`src/rtl/uart_pkg.sv`:
```
// Shared types and helpers for the buffered UART transmitter.
//  tx_state_e : transmitter FSM states
//  parity_e   : parity mode encoding used by the PARITY parameter
//  frame_clks : clocks occupied by one complete frame on the line
package uart_pkg;

    typedef enum logic [2:0] {
        IDLE   = 3'd0,
        START  = 3'd1,
        DATA   = 3'd2,
        PARITY = 3'd3,
        STOP   = 3'd4
    } tx_state_e;

    typedef enum logic [1:0] {
        PAR_NONE = 2'd0,
        PAR_EVEN = 2'd1,
        PAR_ODD  = 2'd2
    } parity_e;

    // Start + data + optional parity + stop bits, each BAUD_DIV clocks long.
    function automatic int unsigned frame_clks(input int unsigned data_w,
                                               input int unsigned parity,
                                               input int unsigned stop_bits,
                                               input int unsigned baud_div);
        int unsigned par_bits;
        par_bits = (parity != 0) ? 32'd1 : 32'd0;
        return (32'd1 + data_w + par_bits + stop_bits) * baud_div;
    endfunction

endpackage

```
`src/rtl/sync_fifo.sv`:
```
// Synchronous FIFO holding words waiting to be serialised.
//  clk, rst : clock, synchronous active-high reset (clears pointers and count)
//  push/din : enqueue din when not full
//  pop/dout : dequeue head; dout is the head word, valid while !empty
//  full, empty, count : registered occupancy status
module sync_fifo #(
    parameter int unsigned DATA_W = 8,
    parameter int unsigned DEPTH  = 4
) (
    input  logic                     clk,
    input  logic                     rst,
    input  logic                     push,
    input  logic                     pop,
    input  logic [DATA_W-1:0]        din,
    output logic [DATA_W-1:0]        dout,
    output logic                     full,
    output logic                     empty,
    output logic [$clog2(DEPTH):0]   count
);

    localparam int unsigned PTR_W = $clog2(DEPTH);
    localparam int unsigned CNT_W = PTR_W + 1;

    logic [DATA_W-1:0] mem_q [DEPTH];
    logic [PTR_W-1:0]  wr_ptr_q;
    logic [PTR_W-1:0]  rd_ptr_q;
    logic [CNT_W-1:0]  count_q;
    logic [CNT_W-1:0]  count_d;
    logic              full_q;
    logic              empty_q;
    logic              push_ok_c;
    logic              pop_ok_c;

    // A push while full is dropped even if a pop happens in the same cycle.
    assign push_ok_c = push && !full_q;
    assign pop_ok_c  = pop && !empty_q;

    // Occupancy update.
    always_comb begin
        count_d = count_q;
        case ({push_ok_c, pop_ok_c})
            2'b10:   count_d = count_q + CNT_W'(1);
            2'b01:   count_d = count_q - CNT_W'(1);
            default: count_d = count_q;
        endcase
    end

    // Pointers, count and status flags.
    always_ff @(posedge clk) begin
        if (rst) begin
            wr_ptr_q <= '0;
            rd_ptr_q <= '0;
            count_q  <= '0;
            full_q   <= 1'b0;
            empty_q  <= 1'b1;
        end else begin
            if (push_ok_c) begin
                wr_ptr_q <= wr_ptr_q + PTR_W'(1);
            end
            if (pop_ok_c) begin
                rd_ptr_q <= rd_ptr_q + PTR_W'(1);
            end
            count_q <= count_d;
            full_q  <= (count_d == CNT_W'(DEPTH));
            empty_q <= (count_d == '0);
        end
    end

    // Storage; contents need no reset since the pointers define validity.
    always_ff @(posedge clk) begin
        if (!rst && push_ok_c) begin
            mem_q[wr_ptr_q] <= din;
        end
    end

    assign dout  = mem_q[rd_ptr_q];
    assign full  = full_q;
    assign empty = empty_q;
    assign count = count_q;

endmodule

```
`src/rtl/uart_tx_fifo.sv`:
```
// Buffered UART transmitter: queues words in a FIFO and sends them as
// contiguous frames (start, DATA_W bits LSB first, optional parity, stop bits).
//  clk, rst       : clock, synchronous active-high reset
//  wr_en, tx_data : push tx_data into the FIFO when not full
//  full, empty    : FIFO status
//  count          : words queued, excluding the frame in flight
//  busy           : a frame is in flight
//  tx_done        : one-clock pulse at the end of each frame's last stop bit
//  TX             : serial line, idles high
module uart_tx_fifo
    import uart_pkg::*;
#(
    parameter int unsigned DATA_W    = 8,
    parameter int unsigned DEPTH     = 4,
    parameter int unsigned BAUD_DIV  = 2604,
    parameter int unsigned PARITY    = 0,
    parameter int unsigned STOP_BITS = 1
) (
    input  logic                     clk,
    input  logic                     rst,
    input  logic                     wr_en,
    input  logic [DATA_W-1:0]        tx_data,
    output logic                     full,
    output logic                     empty,
    output logic [$clog2(DEPTH):0]   count,
    output logic                     busy,
    output logic                     tx_done,
    output logic                     TX
);

    localparam int unsigned BAUD_W   = $clog2(BAUD_DIV);
    localparam int unsigned BIT_W    = $clog2(DATA_W);
    localparam parity_e     PAR_MODE = parity_e'(2'(PARITY));
    localparam bit          HAS_PAR  = (PAR_MODE != PAR_NONE);

    tx_state_e          state_q, state_d;
    logic [BAUD_W-1:0]  baud_q, baud_d;
    logic [BIT_W-1:0]   bit_q, bit_d;
    logic               stop_q, stop_d;
    logic [DATA_W-1:0]  shift_q, shift_d;
    logic               par_q, par_d;
    logic               tx_q;
    logic               busy_q;
    logic               end_q;
    logic               done_q;

    logic               tx_c;
    logic               pop_c;
    logic               frame_end_c;
    logic               baud_last_c;
    logic               stop_last_c;
    logic [DATA_W-1:0]  fifo_dout;
    logic               fifo_empty;

    sync_fifo #(
        .DATA_W (DATA_W),
        .DEPTH  (DEPTH)
    ) u_fifo (
        .clk   (clk),
        .rst   (rst),
        .push  (wr_en),
        .pop   (pop_c),
        .din   (tx_data),
        .dout  (fifo_dout),
        .full  (full),
        .empty (fifo_empty),
        .count (count)
    );

    assign baud_last_c = (baud_q == BAUD_W'(BAUD_DIV - 1));
    assign stop_last_c = (STOP_BITS == 1) || stop_q;

    // Next state, counters, shift register and the line level for this bit slot.
    always_comb begin
        state_d     = state_q;
        baud_d      = baud_q;
        bit_d       = bit_q;
        stop_d      = stop_q;
        shift_d     = shift_q;
        par_d       = par_q;
        pop_c       = 1'b0;
        frame_end_c = 1'b0;
        tx_c        = 1'b1;

        if (state_q != IDLE) begin
            baud_d = baud_last_c ? '0 : baud_q + BAUD_W'(1);
        end

        case (state_q)
            IDLE: begin
                baud_d = '0;
                bit_d  = '0;
                stop_d = 1'b0;
                if (!fifo_empty) begin
                    pop_c   = 1'b1;
                    shift_d = fifo_dout;
                    par_d   = (PAR_MODE == PAR_ODD) ? ~^fifo_dout : ^fifo_dout;
                    state_d = START;
                end
            end

            START: begin
                tx_c = 1'b0;
                if (baud_last_c) begin
                    state_d = DATA;
                end
            end

            DATA: begin
                tx_c = shift_q[0];
                if (baud_last_c) begin
                    shift_d = {1'b0, shift_q[DATA_W-1:1]};
                    if (bit_q == BIT_W'(DATA_W - 1)) begin
                        bit_d   = '0;
                        state_d = HAS_PAR ? uart_pkg::PARITY : STOP;
                    end else begin
                        bit_d = bit_q + BIT_W'(1);
                    end
                end
            end

            uart_pkg::PARITY: begin
                tx_c = par_q;
                if (baud_last_c) begin
                    state_d = STOP;
                end
            end

            STOP: begin
                tx_c = 1'b1;
                if (baud_last_c) begin
                    if (stop_last_c) begin
                        stop_d      = 1'b0;
                        frame_end_c = 1'b1;
                        // Chain straight into the next frame when more words wait.
                        if (!fifo_empty) begin
                            pop_c   = 1'b1;
                            shift_d = fifo_dout;
                            par_d   = (PAR_MODE == PAR_ODD) ? ~^fifo_dout : ^fifo_dout;
                            state_d = START;
                        end else begin
                            state_d = IDLE;
                        end
                    end else begin
                        stop_d = 1'b1;
                    end
                end
            end

            default: begin
                state_d = IDLE;
            end
        endcase
    end

    // State and datapath registers. The line and done pulse are registered from
    // the current state, so TX trails the FSM by one clock; done is delayed by
    // two so that it lines up with the final stop clock leaving the TX flop.
    always_ff @(posedge clk) begin
        if (rst) begin
            state_q <= IDLE;
            baud_q  <= '0;
            bit_q   <= '0;
            stop_q  <= 1'b0;
            shift_q <= '0;
            par_q   <= 1'b0;
            tx_q    <= 1'b1;
            busy_q  <= 1'b0;
            end_q   <= 1'b0;
            done_q  <= 1'b0;
        end else begin
            state_q <= state_d;
            baud_q  <= baud_d;
            bit_q   <= bit_d;
            stop_q  <= stop_d;
            shift_q <= shift_d;
            par_q   <= par_d;
            tx_q    <= tx_c;
            busy_q  <= (state_d != IDLE);
            end_q   <= frame_end_c;
            done_q  <= end_q;
        end
    end

    assign empty   = fifo_empty;
    assign busy    = busy_q;
    assign tx_done = done_q;
    assign TX      = tx_q;

endmodule
```
`config.mk`:
```
export PLATFORM = ihp-sg13g2
export DESIGN_NAME = uart_tx_fifo
export DESIGN_NICKNAME = d
export VERILOG_FILES = /design/src/rtl/uart_pkg.sv /design/src/rtl/sync_fifo.sv /design/src/rtl/uart_tx_fifo.sv
export SDC_FILE = /design/constraint.sdc
export NUM_CORES = 1
export LEC_CHECK = 0
export ABC_AREA = 0
export BUFFER_PORTS_ARGS = -buffer_cell sg13g2_buf_2
export CAP_MARGIN = 20
export CORE_MARGIN = 20
export CORE_UTILIZATION = 47
export DETAILED_ROUTE_END_ITERATION = 8
export MAX_ROUTING_LAYER = Metal4
export PLACE_DENSITY = 0.66
export SLEW_MARGIN = 20
export SYNTH_ARGS = -nofsm -noshare
export SYNTH_HDL_FRONTEND = slang
export SYNTH_HIERARCHICAL = 1
export SYNTH_SLANG_ARGS = --single-unit
```
`constraint.sdc`:
```
create_clock -name clk -period 1.9 [get_ports clk]
set_clock_uncertainty 0.2 [all_clocks]
set_input_delay 0.285 -clock clk [delete_from_list [all_inputs] [get_ports clk]]
set_output_delay 0.285 -clock clk [all_outputs]
set_load 0.005 [all_outputs]
```
* Yosys cells after proc, flatten, opt, wreduce, memory -nomap -nowiden
Memories as Yosys holds them, arrays and structs flattened. A register that Yosys moved wholly into a read port is not among the register bits. Index checks and enable logic that the tools add are counted.
Word-level totals: register bits after elaboration 40, memories kept 1, bits in writable memories 32, output and inout port bits 8, logic and storage cells 81, bits of input ports 11
Memory list:
- u_fifo.mem_q | depth 4, bits a word 8, rd ports 1, clocked after Yosys merged registers in 1, wr ports 1, RTL line sync_fifo.sv:24 | logic [DATA_W-1:0] mem_q [DEPTH];
Cells by class: reductions and logical operators 19, add/subtract/negate cells 6, bitwise gates (word level) 1, equality and inequality tests 11, mux-type cells 29
Operators with widths (number):
- $mux W3 | 8
- $mux W8 | 3
- $pmux W8 S3 | 1
- $pmux W3 S5 | 1
- $add A12 B1 Y12 const B | 1
- $eq A12 B12 Y1 const B | 1
- $mux W12 | 1
- $pmux W3 S2 | 2
- $eq A3 B3 Y1 const B | 3
- $reduce_bool A3 Y1 | 3
- $mux W1 | 8
- $reduce_xor A8 Y1 | 1
- $add A3 B1 Y3 const B | 2
- $eq A3 B2 Y1 const B | 2
- $logic_not A3 Y1 | 2
- $add A2 B1 Y2 const B | 2
- $mux W2 | 2
- $ne A2 B2 Y1 const B | 2
- $pmux W1 S2 | 2
- $reduce_and A2 Y1 | 2
- $reduce_bool A2 Y1 | 2
- $reduce_or A2 Y1 | 2
- $eq A3 B1 Y1 const B | 1
- $logic_and A1 B1 Y1 | 3
- other kinds (7) | 9

* Longest topological paths before layout
word-level depth 7, mapped depth 8, depth with buffers taken out 7

* Modules after synthesis
Netlist, hierarchy kept.
Modules (own cells, without submodules):
- sync_fifo | seq. area each 2106.5 µm², times used 1, area an instance 3574.3 µm², cells each 139
- uart_tx_fifo | seq. area each 1518.7 µm², times used 1, area an instance 2995.5 µm², cells each 176

* Worst setup path after synthesis
Ideal clock, no wire load.
path kind reg2reg, start point register baud_q[6], end point register u_fifo.count_q[1] (netlist: u_fifo/count[1]), stages on the path, launching flop included 8, slack 219 ps, arrival time 1359 ps, required time 1578 ps, setup time 122 ps, buffers on the path 0, path through dfrbpq_1 -> or4_1 -> or3_2 -> o21ai_1 -> nor2b_2 -> and2_1 -> a21o_1 -> mux2_1
Between the ends: cells in the longest elaborated chain, start to end 6
Ends and longest elaborated chain:
- start, declared | RTL line uart_tx_fifo.sv:37 | logic [BAUD_W-1:0] baud_q, baud_d;
- start signal, assigned | RTL line uart_tx_fifo.sv:173 | baud_q <= baud_d;
- $eq A12 B12 Y1 (*) | RTL line uart_tx_fifo.sv:70 | assign baud_last_c = (baud_q == BAUD_W'(BAUD_DIV - 1));
- $mux W1 (*) | RTL line uart_tx_fifo.sv:131 | if (baud_last_c) begin
- $pmux W1 S2 (*) | RTL line uart_tx_fifo.sv:89 | case (state_q)
- named net pop_c | RTL line uart_tx_fifo.sv:48 | logic pop_c;
- $logic_and A1 B1 Y1 (*) | RTL line sync_fifo.sv:36 | assign pop_ok_c = pop && !empty_q;
- $eq A2 B1 Y1 / $eq A2 B2 Y1 (equally long branches) | RTL line sync_fifo.sv:41 | case ({push_ok_c, pop_ok_c})
- $pmux W3 S2 (*) | RTL line sync_fifo.sv:41
- end signal, assigned | RTL line sync_fifo.sv:63 | count_q <= count_d;
- end, declared | RTL line sync_fifo.sv:27 | logic [CNT_W-1:0] count_q;
Mark *: on every way through the listed nets, which the timed path passes. The rest lies on a longest branch. A chain may end at the register's enable or synchronous reset.

* Worst setup path after layout
Same ends and word-level chain as after synthesis.

==> out/results.ini <==
[timing]
rsz0062_at_grt=false
final_hold_viol_count=0
slew_violations=0
worst_pin_slew_ns=0.593
slew_headroom=0.763
drv_fanout=1
fmax_mhz=553
setup-tns-final_ns=0
setup_viol=0
fin_crit_sh=0.951
period_minus_slack_ns=1.81

[worst_setup_path]
crit_chain=or4_1 > or3_2 > o21ai_1 > nor2b_2 > and2_1 > a21o_1 > mux2_1
arrival_ns=1.83
max_stage_delay_ns=0.25
path_max_fanout=6
reg2reg_from=baud_q[6]
cp-end-kind=register
cp_num_buf_inv=0
r2r-end=u_fifo/count[1]
reg2reg_depth=7
cp-start-kind=register
critPathRequiredTime_ns=1.92
critical_path.top_delay_family=simple AND/OR/NAND/NOR gates
critPathSlowestCell=or4_1
crit_type=register to register
r2r_slack_ns=0.09

[finish]
antenna_cells=0
area_growth_syn_to_layout_pct=19.0
drive_above_1_share=0.111
final_area_um2=7820
nets=450

[clock_tree]
ctsHoldBuffers=9
cts_setup_buffers=0
htreeDepth=4
numCtsBuffers=17
clkSinkCount=74
insertion_delay_ns=0.34
cts_root_buf=buf_4
cts_resized=0
clk_path_buf_depth=2
clkTransAtPathRegs_ns=0.03
tritoncts=built

[placed_design]
placed_area_um2=7250
dp_hpwl_um=6920
io_buffers=18
gp_congestion=0.586

[die]
fp.coreArea_um2=13300
core.rowCount=30
die_w_um=158
start_util=0.493
dieHeight_um=158
taps=0
die_area_um2=25000
ios=19

[yosys]
syn_avg_cell_area_um2=20.9
synth-seq-area-share=0.552
yosys.area.top_type_share=0.552
synth_common_cells=dfrbpq_1 (74), mux2_1 (40), nor2_1 (39)
synth_top_cell_by_area=dfrbpq_1
yosysMostFrequentCell=dfrbpq_1
ys_types=34
yosysWarnings=4
syn_inst=315
ys_top_cells_by_area=dfrbpq_1 (55%), mux2_1 (11%), mux4_1 (4.6%), nor2_1 (4.3%), xnor2_1 (2.9%)
synth_ff_type=dfrbpq_1
synth_area_um2=6570
yosys_register_bits=74

[worst_hold_path]
whs_path_depth=1
worstHoldPathType=register to register
hold_end=tx_done
worstHoldStart=end_q

[grt]
grt_pass1_wl_um=15500
grt_max_degree=17
grt_util_metal4=0
antenna_found_initial=0
metal3_usage=0.0870
grt_busiest_layer=Metal2
metal2_usage=0.144
grt_use_total=0.0780
gr-total-overflow=0
grt_pass1_vias=2598

[run_status]
outcome=finished with violations
violations=max-fanout violations

[power_and_ir_drop]
peakVddDrop_mv=5.71
p_total_uw=4230
power.density_nw_per_um2=541
power.leakage_uw=0.386

[route]
drt_iter0_drc=110
firstDrtPassIters=6
vias=2476
wl_per_cell_um=21.6
remaining_drc_errors=0
drt.antenna.violating_nets=0
viasPerCell=5.59
wirelength_um=9590

[flow_run]
max_cap_violations=0

==> how the worst max path moves through the flow <==
stage,startpoint,to,depth (start not counted)
2_1_floorplan,baud_q[6],u_fifo/count[1],7
3_3_place_gp,baud_q[6],u_fifo/count[1],7
3_5_place_dp,baud_q[6],u_fifo/count[1],7
4_1_cts,baud_q[6],u_fifo/count[1],7
5_1_grt,baud_q[6],u_fifo/count[1],7
6_report,baud_q[6],u_fifo/count[1],7
==> per-stage QoR <==
stage	hold WS [ns]	utilization	setup WS [ns]	instances
after floorplan	0.0464	-	0.219	387
after global placement	0.0502	0.544	0.174	411
after detailed placement	0.0524	0.544	0.125	411
after CTS	0.0628	0.586	0.115	443
after global routing	0.0664	0.586	0.0299	443
final	0.0600	0.586	0.0923	443
==> metal layers <==
| layer | wire [um] | vias up |
|---|---|---|
| Metal4 | 143 | 0 |
| Metal2 | 5420 | 1088 |
| Metal1 | - | 1347 |
| Metal3 | 4030 | 41 |
| Metal5 | 0 | - |
==> sequential cells by signal (all words and copies together) (netlist names), named ones only <==
register and count:
u_fifo/mem_q 32, baud_q 12, shift_q 8, bit_q 3
state_q 3, u_fifo/count 3, u_fifo/rd_ptr_q 2, u_fifo/wr_ptr_q 2
TX 1, busy 1, end_q 1, par_q 1
tx_done 1, u_fifo/empty 1, u_fifo/full 1
==> cell usage in the layout, fill, tap and decap left out, types with 8 or more instances in the layout <==
master          n
dfrbpq_1       74
tiehi          74
mux2_1         40
nor2_1         39
nand2_1        25
buf_2          19
inv_1          16
buf_8          16
buf_1          14
nand3_1        13
xnor2_1        13
a21oi_1        12
xor2_1         10
nand2b_1        9
dlygate4sd3_1   9
mux4_1          8
==> final cells by class <==
class	count	area, um2
Timing Repair Buffer	43	435
Inverter	10	54.4
Multi-Input combinational cell	219	2740
Clock buffer	17	392
Sequential cell	74	3630
Fill cell	692	5520
Clock inverter	6	32.7
Tie cell	74	537
==> worst register-to-register path: cells and delay by family, from the launching register on <==
kind | cells | stage delay (ns)
AOI/OAI and AO/OA | 2 | 0.31
muxes | 1 | 0.15
DFF | 1 | 0.21
and+or+nand+nor | 4 | 0.82
==> report_power, final <==
part / switching, uW / internal (uW)
combinational: 236 / 340
clock: 416 / 644
sequential: 107 / 2490
total: 759 / 3470
==> kinds of logic (layout without fill, tap and decap cells) <==
| group | Yosys count | in the layout | share of synthesized area |
|---|---|---|---|
| muxes | 51 | 51 | 0.166 |
| DFF | 74 | 74 | 0.552 |
| other | 2 | 74 | 0.00221 |
| xor gates and xnor gates | 23 | 23 | 0.0508 |
| AOI/OAI and AO/OA | 27 | 27 | 0.0408 |
| buffers and inverters | 20 | 76 | 0.0284 |
| and+or+nand+nor | 118 | 118 | 0.160 |
Power figures use the tool's default switching activity.
